==> src/rtl/if_id_queue_pkg.sv <==
// Shared constants and the {pc, inst} entry type for the IF/ID decoupling queue.
package if_id_queue_pkg;

  localparam logic        RST_ENABLE  = 1'b0;
  localparam int unsigned STALL_W     = 6;
  localparam int unsigned INST_ADDR_W = 32;
  localparam int unsigned INST_DATA_W = 32;
  localparam logic [INST_DATA_W-1:0] ZERO_WORD = '0;
  localparam logic [INST_DATA_W-1:0] NOP_INST  = '0;

  typedef struct packed {
    logic [INST_ADDR_W-1:0] pc;
    logic [INST_DATA_W-1:0] inst;
  } fetch_entry_t;

endpackage

==> src/rtl/if_id_queue_fetch_fifo.sv <==
// DEPTH-entry register FIFO of fetched {pc, inst} pairs with clear, push, pop and head read.
module fetch_fifo
  import if_id_queue_pkg::*;
#(
  parameter  int unsigned DEPTH = 2,
  localparam int unsigned PTR_W = $clog2(DEPTH),
  localparam int unsigned CNT_W = $clog2(DEPTH + 1)
) (
  input  logic              clk,
  input  logic              rst,
  input  logic              clear_i,
  input  logic              push_i,
  input  logic              pop_i,
  input  fetch_entry_t      push_data_i,
  output fetch_entry_t      head_o,
  output logic [CNT_W-1:0]  count_o
);

  fetch_entry_t     mem_q [DEPTH];
  fetch_entry_t     mem_d [DEPTH];
  logic [PTR_W-1:0] head_q, head_d;
  logic [PTR_W-1:0] tail_q, tail_d;
  logic [CNT_W-1:0] count_q, count_d;

  always_comb begin
    mem_d   = mem_q;
    head_d  = head_q;
    tail_d  = tail_q;
    count_d = count_q;
    if (clear_i) begin
      head_d  = '0;
      tail_d  = '0;
      count_d = '0;
    end else begin
      if (push_i) begin
        mem_d[tail_q] = push_data_i;
        tail_d        = tail_q + PTR_W'(1);
      end
      if (pop_i) begin
        head_d = head_q + PTR_W'(1);
      end
      case ({push_i, pop_i})
        2'b10:   count_d = count_q + CNT_W'(1);
        2'b01:   count_d = count_q - CNT_W'(1);
        default: count_d = count_q;
      endcase
    end
  end

  always_ff @(posedge clk) begin
    if (rst == RST_ENABLE) begin
      head_q  <= '0;
      tail_q  <= '0;
      count_q <= '0;
    end else begin
      head_q  <= head_d;
      tail_q  <= tail_d;
      count_q <= count_d;
    end
  end

  // Storage needs no reset: it is only observed while count is non-zero.
  always_ff @(posedge clk) begin
    mem_q <= mem_d;
  end

  assign head_o  = mem_q[head_q];
  assign count_o = count_q;

endmodule

==> src/rtl/if_id_queue.sv <==
// Pairs each issued PC with the ROM word returned a cycle later, queues the pairs
// toward ID, and requests a fetch stall when the queue budget is exhausted.
module if_id_queue
  import if_id_queue_pkg::*;
#(
  parameter int unsigned DEPTH = 2
) (
  input  logic                   clk,
  input  logic                   rst,
  input  logic                   ce_i,
  input  logic [INST_ADDR_W-1:0] pc_i,
  input  logic [STALL_W-1:0]     ctrl_stall_i,
  input  logic [INST_DATA_W-1:0] inst_i,
  input  logic                   id_stall_i,
  input  logic                   flush_i,
  output logic [INST_ADDR_W-1:0] id_pc_o,
  output logic [INST_DATA_W-1:0] id_inst_o,
  output logic                   id_valid_o,
  output logic                   fetch_hold_o
);

  localparam int unsigned CNT_W = $clog2(DEPTH + 1);
  localparam int unsigned SUM_W = CNT_W + 1;

  logic                   inflight_q, inflight_d;
  logic [INST_ADDR_W-1:0] pc_q, pc_d;
  logic                   issue, deq, push, pop;
  logic [CNT_W-1:0]       count;
  fetch_entry_t           head;
  fetch_entry_t           push_data;
  logic                   unused_stall;

  assign unused_stall = ^ctrl_stall_i[STALL_W-1:1];

  assign issue     = ce_i & ~ctrl_stall_i[0];
  assign deq       = id_valid_o & ~id_stall_i;
  assign push      = inflight_q & ~flush_i;
  assign pop       = deq & ~flush_i;
  assign push_data = '{pc: pc_q, inst: inst_i};

  always_comb begin
    inflight_d = flush_i ? 1'b0 : issue;
    pc_d       = pc_i;
  end

  always_ff @(posedge clk) begin
    if (rst == RST_ENABLE) begin
      inflight_q <= 1'b0;
      pc_q       <= '0;
    end else begin
      inflight_q <= inflight_d;
      pc_q       <= pc_d;
    end
  end

  fetch_fifo #(.DEPTH(DEPTH)) u_fetch_fifo (
    .clk         (clk),
    .rst         (rst),
    .clear_i     (flush_i),
    .push_i      (push),
    .pop_i       (pop),
    .push_data_i (push_data),
    .head_o      (head),
    .count_o     (count)
  );

  // count + inflight - deq >= DEPTH, rearranged to stay unsigned.
  always_comb begin
    id_valid_o   = (count != '0);
    id_pc_o      = ZERO_WORD;
    id_inst_o    = NOP_INST;
    fetch_hold_o = (SUM_W'(count) + SUM_W'(inflight_q)) >= (SUM_W'(DEPTH) + SUM_W'(deq));
    if (id_valid_o) begin
      id_pc_o   = head.pc;
      id_inst_o = head.inst;
    end
  end

endmodule
==> config.mk <==
export PLATFORM = ihp-sg13g2
export DESIGN_NAME = if_id_queue
export DESIGN_NICKNAME = d
export VERILOG_FILES = /design/src/rtl/if_id_queue_pkg.sv /design/src/rtl/if_id_queue_fetch_fifo.sv /design/src/rtl/if_id_queue.sv
export SDC_FILE = /design/constraint.sdc
export NUM_CORES = 1
export LEC_CHECK = 0
export BUFFER_PORTS_ARGS = -buffer_cell sg13g2_buf_1
export CORE_MARGIN = 25
export CORE_UTILIZATION = 51
export CTS_BUF_LIST = sg13g2_buf_8
export CTS_CLUSTER_SIZE = 8
export DETAILED_ROUTE_END_ITERATION = 8
export MAX_ROUTING_LAYER = Metal4
export PLACE_DENSITY = 0.79
export SYNTH_ARGS = -nofsm -noshare
export SYNTH_HDL_FRONTEND = slang
export SYNTH_SLANG_ARGS = --single-unit
==> constraint.sdc <==
create_clock -name clk -period 0.9 [get_ports clk]
set_input_delay 0.18 -clock clk [delete_from_list [all_inputs] [get_ports clk]]
set_output_delay 0.18 -clock clk [all_outputs]
set_load 0.05 [all_outputs]
**Yosys cells after proc, flatten, opt, wreduce, memory -nomap -nowiden**

Cells that the tools add are included.

- Add/subtract/negate cells: 6
- Order comparisons: 4
- Equal/unequal tests: 2
- Mux-type cells: 9
- Bitwise operators: 10
- Reductions and logical operators: 5

Operator list:

| operator | number |
|---|---|
| two-way mux 64 bit | 4 |
| bitwise mux 128 bit | 1 |
| demux 64 bit (select 1 bit) | 1 |
| two-way mux 32 bit | 2 |
| bitwise AND 1 bit | 4 |
| >= comparator 2 bit (second input constant) | 2 |
| inverter 1 bit | 4 |
| inverter 1 -> 2 bit | 2 |
| case mux 2 bit (2 select lines) | 1 |
| nonzero test 2 bit | 2 |
| adder 2 x 1 -> 3 bit | 1 |
| adder 2 x 1 -> 3 bit (first input constant) | 1 |
| >= comparator 3 bit | 1 |
| adder 1 bit (second input constant) | 2 |
| adder 2 x 1 -> 2 bit (second input constant) | 1 |
| equality test 2 x 1 -> 1 bit (second input constant) | 1 |
| equality test 2 bit (second input constant) | 1 |
| less-than comparator 2 x 1 -> 1 bit (second input constant) | 1 |
| AND reduction 2 bit | 1 |
| OR reduction 2 bit | 1 |
| subtractor 2 x 1 -> 2 bit (second input constant) | 1 |
| logical AND 1 bit | 1 |

- Bits in registers: 165
- Input bits: 75
- Output and inout port bits: 66
- Word-level logic and storage cells: 45

**Depth between registers and ports, before layout**

Gate-level depths: netlist of the first run.

- Depth after elaboration: 6
- Gate-level depth with buffers: 6

**Modules after synthesis**

Synthesis of the first run repeated with hierarchy kept, for this count alone.

- Cells, all modules: 517
- Area, all modules: 13577.1 sq um

By module, submodules not included:

| module | instances | cells an instance | area each (sq um) | seq. area each (sq um) |
|---|---|---|---|---|
| fetch_fifo | 1 | 364 | 10812.0 | 6466.5 |
| if_id_queue | 1 | 153 | 2765.1 | 1616.6 |

**Least setup slack after synthesis of the first run**

OpenSTA, ideal clock, no wires.

- Kind: register -> output
- Start: register u_fetch_fifo.head_q
- End: output id_inst_o[0]
- Arrival time: 856 ps
- Data required time: 720 ps
- Slack: -136 ps
- Cell stages (with the launch flop): 6
- Path buffers: 3
- Cell sequence: dfrbpq_1 buf_2 buf_2 buf_2 nand2b_1 a21oi_1

- Longest elaborated chain between the ends: 5

Ends and longest elaborated chain:

| element | line | text |
|---|---|---|
| from (decl) | if_id_queue_fetch_fifo.sv:21 | `logic [PTR_W-1:0] head_q, head_d;` |
| from (signal assigned) | if_id_queue_fetch_fifo.sv:52 | `head_q <= '0;` |
| from (signal assigned) | if_id_queue_fetch_fifo.sv:56 | `head_q <= head_d;` |
| inverter 1 -> 2 bit (implied by the code) | if_id_queue_fetch_fifo.sv:67 | `assign head_o = mem_q[head_q];` |
| two-way mux 64 bit (implied by the code) (3 in series) | if_id_queue_fetch_fifo.sv:67 |  |
| two-way mux 32 bit | if_id_queue.sv:73 | `if (id_valid_o) begin` |
| to (decl) | if_id_queue.sv:17 | `output logic [INST_DATA_W-1:0] id_inst_o,` |

No other way between the ends. The select of a mux whose other input is x is not followed.

**Final worst setup path of the first run**

- Start: register u_fetch_fifo.head_q
- End: output id_pc_o[30]

- Longest elaborated chain between the ends: 5

Ends and longest elaborated chain:

| element | line | text |
|---|---|---|
| inverter 1 -> 2 bit (implied by the code) | if_id_queue_fetch_fifo.sv:67 |  |
| two-way mux 64 bit (implied by the code) (3 in series) | if_id_queue_fetch_fifo.sv:67 |  |
| two-way mux 32 bit | if_id_queue.sv:73 |  |
| to (decl) | if_id_queue.sv:16 | `output logic [INST_ADDR_W-1:0] id_pc_o,` |

No other way between the ends. The select of a mux whose other input is x is not followed.

==> flow_summary.json, run 1 <==
{
  "status": "finished, violations left",
  "violations": "max-fanout violations, negative setup slack",
  "wl_metal3_um": 10600,
  "holdWs_ns": 0.0230,
  "worst_hold_path_type": "primary input to flip-flop",
  "yosys.cell_types.count": 24,
  "hold_start": "pc_i[12]",
  "cts_buffers": 49,
  "start_util": 0.524,
  "clock-sinks": 165,
  "finalSetupViolCount": 191,
  "hold_viol": 0,
  "tns_ns": -29.57,
  "preCtsSetupSlack_ns": -0.130,
  "p_sw_frac": 0.158,
  "tap_cells": 0,
  "drv_fanout": 1,
  "htreeDepth": 5,
  "via_count": 4992,
  "crit_fanout": 7,
  "wirelength_metal2_um": 15500,
  "fin_nets": 1085,
  "cts_max_path_buffers": 3,
  "cts_tree": "done",
  "metal4WireLength_um": 309,
  "combPwrFrac": 0.059,
  "path_class": "flip-flop to output port",
  "cp-start-kind": "flip-flop",
  "fin_crit_sh": 1.46,
  "arrival_ns": 1.13,
  "drv_slew": 0,
  "grt_use_total": 0.104,
  "drtIter0Drc": 213,
  "fin_crit_ns": 1.31,
  "final_cells": 1013,
  "place_hpwl_um": 18400,
  "post_drt_via_cell_ratio": 4.93,
  "die_w_um": 212,
  "grt_overflow": 0,
  "cp-end-kind": "output port",
  "avgSynthCellArea_um2": 23.0,
  "worst_pin_slew_ns": 0.202,
  "clock_skew_ns": 0.00957,
  "maxCapViolCount": 0,
  "grt_pass1_vias": 5469,
  "crit_buf_inv": 3,
  "antenna_found_initial": 0,
  "worst_slack_ns": -0.414,
  "gp_congestion": 0.671,
  "synth_area_mm2": 0.0134,
  "powerDensity_mw_per_mm2": 900,
  "final_common_cell": "tiehi",
  "grt_max_degree": 17,
  "final_cell_mix": "165 x tiehi, 161 x dfrbpq_1, 147 x buf_8, 129 x mux2_1, 90 x buf_1",
  "cp_top_family": "buffers and inverters",
  "grt_pass1_wl_um": 38500,
  "startpoint": "u_fetch_fifo.head_q$_SDFFE_PP0P_",
  "clkTransAtPathRegs_ns": 0.03,
  "relSlewSlack": 0.919,
  "insertion_delay_ns": 0.31,
  "p_clk_frac": 0.337,
  "drive_above_1_share": 0.288,
  "die-area_mm2": 0.0450,
  "leakage_nw": 572,
  "post-route-drc-count": 0,
  "synth-seq-area-share": 0.603,
  "ant_nets": 0,
  "p_int_w": 0.0154,
  "fill_cells": 844,
  "ys_ff_latch": 165,
  "rows": 42,
  "post-place-cells": 924,
  "rr_startpoint": "inflight_q$_SDFF_PP0_",
  "routedWlPerCell_um": 26.0,
  "syn_to_final_growth_pct": 51.8,
  "ir_drop_mv": 11.8,
  "root_buffer": "buf_8",
  "r2r_slack_ns": -0.09,
  "required_ns": 0.72,
  "power_switching_w": 0.00290,
  "ios": 141,
  "die_h_um": 212,
  "synth_ff_type": "dfrbpq_1",
  "rsz0062_at_grt": "yes",
  "diodes": 0,
  "drt_wl_total_um": 26300,
  "crit_chain": "buf_8 -> buf_8 -> nand2b_1 -> a21oi_2 -> buf_8",
  "seq_power_share": 0.604,
  "portBuffers": 135,
  "ys_warn_count": 1,
  "final_util": 0.795,
  "drt_first_pass_iters": 4,
  "syn_inst": 584,
  "cp_slowest_cell": "dfrbpq_2",
  "cpPeakStageDelay_ns": 0.25,
  "path_common_cell": "buf_8",
  "core_area_mm2": 0.0256,
  "fmax_mhz": 761
}
==> logic make-up (layout without fill, tap and decap cells) <==
kind of cell / after synthesis / in the layout / synth area share
AOI/OAI and AO/OA: 69 / 69 / 0.0467
xor gates and xnor gates: 1 / 1 / 0.00108
buffers and inverters: 44 / 309 / 0.0640
DFF: 165 / 165 / 0.603
muxes: 129 / 129 / 0.174
other: 1 / 165 / 0.000541
and+or+nand+nor: 175 / 175 / 0.111
==> flip-flops by register name, summed over array words and instances (netlist names) <==
signal / count
u_fetch_fifo.mem_q: 128
pc_q: 32
u_fetch_fifo.count_o: 2
inflight_q: 1
u_fetch_fifo.head_q: 1
u_fetch_fifo.tail_q: 1
==> power groups by stage <==
stage	Combinational [W]	Sequential (W)	Clock, W
after CTS	0.000988	0.0111	0.00623
final	0.00108	0.0111	0.00618
after global placement	0.000907	0.0111	0
after floorplan	0.000728	0.0110	0
after detailed placement	0.000938	0.0111	0
after global routing	0.00118	0.0111	0.00659
==> worst paths after layout <==
check	cells after the start	endpoint
min reg2reg	1	u_fetch_fifo.mem_q[98]$_DFFE_PP_
min	2	pc_q[12]$_SDFF_PN0_
max reg2reg	7	u_fetch_fifo.mem_q[47]$_DFFE_PP_
max	5	id_pc_o[30]
==> cell usage after synthesis, types with 2 or more instances <==
cell type  count  share of area
a21oi_1       67          0.045
buf_1          8         0.0043
and2_1        33          0.022
nand2_1       64          0.035
buf_8          3         0.0053
mux2_1       129           0.17
buf_2         18          0.012
nand2b_1      65          0.044
dfrbpq_1     165           0.60
nor2_1         5         0.0027
buf_16        12          0.041
inv_1          2        0.00081
o21ai_1        2         0.0014
==> metal layers <==
layer	track usage	up-vias	share of wire
Metal1	-	2808	-
Metal2	0.193	2139	0.59
Metal3	0.116	45	0.40
Metal4	0	0	0.012
Metal5	-	-	0
==> cell type report <==
type	instances	area, µm²	area share
clock inverter	5	27.2	0.00134
sequential	165	8090	0.397
clock buffer	49	1160	0.0568
inverter	3	30.8	0.00151
tie	165	1200	0.0588
timing repair buffer	252	4960	0.244
multi-input combinational	374	4900	0.241
==> per-stage QoR <==
| step | total power (W) | cell area, µm² |
|---|---|---|
| after CTS | 0.0183 | 19500 |
| after floorplan | 0.0118 | 14900 |
| after detailed placement | 0.0121 | 17200 |
| final | 0.0183 | 20400 |
| after global placement | 0.0120 | 17200 |
| after global routing | 0.0189 | 20400 |
==> timing repair <==
item / in CTS / in global routing
hold buffers: 1 / 12
gates cloned: 0 / 0
setup buffers: 14 / 11
resized for setup: 107 / 55
endpoints found under the setup margin: 173 / 194
hold endpoints to repair: 1 / 12
pin swaps: 52 / 12
(Power assumes the default switching activity.)
==> run 2: changes to the inputs <==
Settings changed: BUFFER_PORTS_ARGS -buffer_cell sg13g2_buf_1 to -buffer_cell sg13g2_buf_2, CAP_MARGIN set to 20.
==> run 2 against run 1 <==
- the flow still finishes with violations (max-fanout violations, negative setup slack)
- sequential power barely moved
- register-to-register slack improved by 0.04 ns
- total power is 0.13% lower
- sequential share of layout area is 1.2 points higher
- largest cell class unchanged
==> flow_summary.json, run 2 (synthesis gave the netlist of run 1 again) <==
{
  "fin_nets": 1078,
  "r2r_slack_ns": -0.05,
  "worst_hold_path_type": "primary input to flip-flop",
  "drtIter0Drc": 176,
  "cp_slowest_cell": "dfrbpq_2",
  "fin_crit_sh": 1.38,
  "worst_pin_slew_ns": 0.176,
  "ios": 141,
  "portBuffers": 135,
  "clkTransAtPathRegs_ns": 0.03,
  "cp_top_family": "buffers and inverters",
  "reg2reg_to": "u_fetch_fifo.mem_q[75]$_DFFE_PP_",
  "antenna_found_initial": 0,
  "power_w": 0.0183,
  "grt_max_degree": 17,
  "gr-usage-metal2": 0.203,
  "die_w_um": 212,
  "ant_nets": 0,
  "top_register": "u_fetch_fifo.mem_q",
  "fill_cells": 920,
  "clock_skew_ns": 0.00642,
  "cts_buffers": 49,
  "cts_max_path_buffers": 3,
  "die-area_mm2": 0.0450,
  "post_drt_via_cell_ratio": 5.01,
  "core_area_mm2": 0.0256,
  "routedWlPerCell_um": 26.2,
  "path_class": "flip-flop to output port",
  "worst_slack_ns": -0.343,
  "rows": 42,
  "drt_wl_total_um": 26300,
  "grt_use_total": 0.106,
  "grt_pass1_vias": 5416,
  "path_depth": 6,
  "grt_overflow": 0,
  "whs_endpoint": "pc_q[11]$_SDFF_PN0_",
  "insertion_delay_ns": 0.31,
  "htreeDepth": 5,
  "cp-start-kind": "flip-flop",
  "leakage_nw": 585,
  "largest_register_ffs": 128,
  "gp_congestion": 0.677,
  "status": "finished, violations left",
  "start_util": 0.524,
  "seq_area_mm2": 0.00809,
  "syn_to_final_growth_pct": 47.4,
  "multi_input_comb_area_mm2": 0.00486,
  "hold_viol": 0,
  "drv_slew": 0,
  "drv_fanout": 1,
  "rsz0062_at_grt": "yes",
  "required_ns": 0.72,
  "hold_depth": 2,
  "drt_first_pass_iters": 4,
  "tap_cells": 0,
  "final_common_cell": "tiehi",
  "drive_above_1_share": 0.333,
  "tns_ns": -20.22,
  "rr_startpoint": "inflight_q$_SDFF_PP0_",
  "cp-end-kind": "output port",
  "top_usage_layer": "Metal2",
  "ir_drop_mv": 14.0,
  "die_h_um": 212,
  "grt_pass1_wl_um": 39100,
  "path_common_cell": "buf_8",
  "use_metal3": 0.115,
  "via_count": 5037,
  "powerDensity_mw_per_mm2": 926,
  "root_buffer": "buf_8",
  "relSlewSlack": 0.930,
  "clock-sinks": 165,
  "post-route-drc-count": 0,
  "maxCapViolCount": 0,
  "cpPeakStageDelay_ns": 0.19,
  "fmax_mhz": 804,
  "fin_crit_ns": 1.24,
  "arrival_ns": 1.06,
  "violations": "max-fanout violations, negative setup slack",
  "preCtsSetupSlack_ns": -0.0979,
  "crit_chain": "buf_8 -> buf_16 -> buf_8 -> nand2b_1 -> a21oi_2 -> buf_8",
  "diodes": 0,
  "rr_worst_depth": 5,
  "metal4_usage": 0,
  "final_cell_mix": "165 x tiehi, 162 x dfrbpq_1, 151 x buf_8, 129 x mux2_1, 79 x buf_2",
  "cts_tree": "done",
  "place_hpwl_um": 18300,
  "hold_start": "pc_i[11]",
  "crit_buf_inv": 4,
  "finalSetupViolCount": 124,
  "crit_fanout": 8,
  "holdWs_ns": 0.0259
}
run 2: cell types whose count changed in the layout (fill, tap and decap cells not counted), sizes merged:
cell and delta:
dlygate4sd3 -4, buf -3
run 2: worst reg2reg max path, stage delays in order (launching register included):
cell and delay [ns]:
dfrbpq_1 0.23, inv_4 0.04, nor3_2 0.13, buf_8 0.14, buf_2 0.11, mux2_1 0.18
run 2: repair_timing:
item                       4_1_cts  5_1_grt
setup buffers                    9        7
gates resized for setup        182       14
setup endpoints to repair      185      188
hold buffers                     1        8
hold endpoints to repair         1        8
pin swaps                       36       10
run 2: per-layer routing:
layer	wire, µm	vias to the layer above	share of wire
Metal1	-	2778	-
Metal2	15700	2213	0.60
Metal3	10500	46	0.40
Metal4	139	0	0.0053
Metal5	0	-	0
run 2: final cells by class:
| cell class | instances | share of cell area |
|---|---|---|
| repair buffers | 245 | 0.223 |
| flip-flops and latches | 165 | 0.409 |
| clock inverters | 5 | 0.00138 |
| clock buffers | 49 | 0.0584 |
| inverters | 3 | 0.00174 |
| multi-input cells | 374 | 0.246 |
| tie cells | 165 | 0.0606 |
run 2: through the flow:
| step | util | std cells | instance area, µm² |
|---|---|---|---|
| after detailed placement | 0.655 | 927 | 16800 |
| after CTS | 0.761 | 991 | 19500 |
| after global placement | 0.655 | 927 | 16800 |
| final | 0.772 | 1006 | 19800 |
| after global routing | 0.772 | 1006 | 19800 |
| after floorplan | - | 748 | 14900 |
run 2: worst max path at each step:
stage,from,end
after floorplan,u_fetch_fifo.count_o[1]$_SDFFE_PP0P_,id_inst_o[26]
after global placement,flush_i,u_fetch_fifo.mem_q[38]$_DFFE_PP_
after detailed placement,flush_i,u_fetch_fifo.mem_q[39]$_DFFE_PP_
after CTS,u_fetch_fifo.head_q$_SDFFE_PP0P_,id_pc_o[11]
after global routing,u_fetch_fifo.head_q$_SDFFE_PP0P_,id_inst_o[21]
final,u_fetch_fifo.head_q$_SDFFE_PP0P_,id_inst_o[21]
run 2: report_power, final:
part           internal [W]  switching [W]
registers            0.0108       0.000252
logic              0.000602       0.000482
clock network       0.00400        0.00215
==> run 3: changes to the inputs <==
Settings changed: CAP_MARGIN 20 to 5, GPL_TIMING_DRIVEN set to 0, SKIP_CTS_REPAIR_TIMING set to 1.
==> run 3 against run 2 <==
- first-iteration DRC count stayed put
- global-route usage down 0.35 points
- final cell count shrank 1.4%
- largest cell class unchanged
- flip-flop and latch count stayed put
- the flow still finishes with violations (max-fanout violations, negative setup slack)
==> flow_summary.json, run 3 (synthesis gave the netlist of run 1 again) <==
{
  "status": "finished, violations left",
  "violations": "max-fanout violations, negative setup slack",
  "die_h_um": 212,
  "leakage_nw": 576,
  "relSlewSlack": 0.934,
  "post_drt_via_cell_ratio": 5.08,
  "largest_register_ffs": 128,
  "insertion_delay_ns": 0.30,
  "rr_worst_depth": 9,
  "clock-sinks": 165,
  "drv_slew": 0,
  "cpPeakStageDelay_ns": 0.20,
  "clkTransAtPathRegs_ns": 0.03,
  "fin_nets": 1064,
  "path_class": "flip-flop to output port",
  "worst_slack_ns": -0.441,
  "gr-usage-metal2": 0.181,
  "htreeDepth": 5,
  "grt_max_degree": 17,
  "power_switching_w": 0.00292,
  "cp-end-kind": "output port",
  "final_cells": 992,
  "p_int_w": 0.0154,
  "preCtsSetupSlack_ns": -0.840,
  "metal4WireLength_um": 308,
  "powerDensity_mw_per_mm2": 908,
  "cts_max_path_buffers": 3,
  "ant_nets": 0,
  "rows": 42,
  "r2r_slack_ns": -0.16,
  "diodes": 0,
  "maxCapViolCount": 0,
  "die_w_um": 212,
  "cp_top_family": "buffers and inverters",
  "drt_wl_total_um": 27200,
  "combPwrFrac": 0.059,
  "drt_first_pass_iters": 5,
  "grt_pass1_vias": 5444,
  "clock_skew_ns": 0.00620,
  "wirelength_metal2_um": 15400,
  "crit_buf_inv": 5,
  "cp-start-kind": "flip-flop",
  "arrival_ns": 1.16,
  "p_sw_frac": 0.159,
  "antenna_found_initial": 0,
  "fin_crit_ns": 1.34,
  "crit_chain": "buf_8 -> buf_16 -> buf_4 -> buf_8 -> nand2_1 -> a21oi_2 -> buf_8",
  "grt_use_total": 0.103,
  "hold_depth": 3,
  "use_metal3": 0.121,
  "drive_above_1_share": 0.349,
  "grt_overflow": 0,
  "ios": 141,
  "grt_pass1_wl_um": 37600,
  "place_hpwl_um": 19100,
  "metal4_usage": 0.00117,
  "crit_fanout": 8,
  "ir_drop_mv": 6.31,
  "fin_crit_sh": 1.49,
  "start_util": 0.524,
  "path_common_cell": "buf_8",
  "drv_fanout": 1,
  "tap_cells": 0,
  "final_cell_mix": "165 x tiehi, 162 x dfrbpq_1, 137 x buf_8, 129 x mux2_1, 73 x buf_2",
  "fmax_mhz": 746,
  "routedWlPerCell_um": 27.5,
  "hold_viol": 0,
  "p_clk_frac": 0.339,
  "top_register": "u_fetch_fifo.mem_q",
  "cts_tree": "done",
  "worst_pin_slew_ns": 0.165,
  "syn_to_final_growth_pct": 50.8,
  "core_area_mm2": 0.0256,
  "fill_cells": 865,
  "top_usage_layer": "Metal2",
  "finalSetupViolCount": 180,
  "via_count": 5044,
  "gp_congestion": 0.671,
  "post-place-cells": 920,
  "portBuffers": 134,
  "post-route-drc-count": 0,
  "root_buffer": "buf_8",
  "wl_metal3_um": 11500,
  "cts_buffers": 49,
  "cp_slowest_cell": "dfrbpq_2",
  "path_depth": 7,
  "worst_hold_path_type": "primary input to flip-flop",
  "die-area_mm2": 0.0450,
  "required_ns": 0.72,
  "final_common_cell": "tiehi",
  "seq_power_share": 0.602,
  "drtIter0Drc": 176,
  "rsz0062_at_grt": "yes"
}
## run 3: cell types whose count changed in the layout (fill, tap and decap cells not counted)
| cell | previous run | this run |
|---|---|---|
| buf_4 | 3 | 8 |
| buf_1 | 33 | 17 |
| buf_16 | 19 | 39 |
| buf_2 | 79 | 73 |
| buf_8 | 151 | 137 |
| dlygate4sd3_1 | 9 | 6 |
| nor2b_2 | 1 | 0 |
| nand2_2 | 10 | 18 |
| nor2_1 | 4 | 5 |
| nor2_2 | 2 | 1 |
| nand2_1 | 54 | 46 |
| nor2b_1 | 0 | 1 |
## run 3: metal layers
layer	up-vias	share of wire
Metal5	-	0
Metal1	2756	-
Metal2	2245	0.57
Metal3	43	0.42
Metal4	0	0.011
## run 3: metrics by stage
step / hold WS, ns / total power, W / setup TNS, ns / cell area, µm² / util
floorplan: 0.238 / 0.0118 / -1.25 / 14900 / -
global placement: 0.302 / 0.0120 / -12.98 / 16100 / 0.630
CTS: -0.00569 / 0.0183 / -134.28 / 17600 / 0.687
finish: 0.0273 / 0.0184 / -35.17 / 20200 / 0.790
detailed placement: 0.304 / 0.0121 / -111.93 / 16400 / 0.641
global route: -0.000238 / 0.0189 / -45.84 / 20200 / 0.790
## run 3: worst reg2reg max path, stage by stage, from the launching register on
cell and delay, ns:
dfrbpq_1 0.18, buf_8 0.08, buf_8 0.07, inv_4 0.02
nor3_2 0.08, buf_8 0.10, buf_16 0.09, buf_16 0.08
buf_16 0.07, mux2_1 0.16
## run 3: worst paths after layout
path,end,from
worst min register to register,u_fetch_fifo.mem_q[42]$_DFFE_PP_,pc_q[10]$_SDFF_PN0_
worst max register to register,u_fetch_fifo.mem_q[67]$_DFFE_PP_,inflight_q$_SDFF_PP0_
worst max-delay path,id_inst_o[29],u_fetch_fifo.head_q$_SDFFE_PP0P_
worst min-delay path,inflight_q$_SDFF_PP0_,ce_i
## run 3: cell type report
cell class	instances	area [µm²]	share of cell area
Multi-Input combinational cell	374	4880	0.241
Tie cell	165	1200	0.0592
Clock buffer	49	1160	0.0571
Inverter	3	34.5	0.00170
Timing Repair Buffer	191	3750	0.186
Clock inverter	5	27.2	0.00135
Buffer	40	1090	0.0540
Sequential cell	165	8090	0.400
## run 3: power by group through the flow
stage	clock network (W)	registers, W	logic [W]
finish	0.00622	0.0111	0.00109
global route	0.00662	0.0111	0.00119
CTS	0.00626	0.0110	0.000952
detailed placement	0	0.0111	0.000940
global placement	0	0.0111	0.000905
floorplan	0	0.0110	0.000728
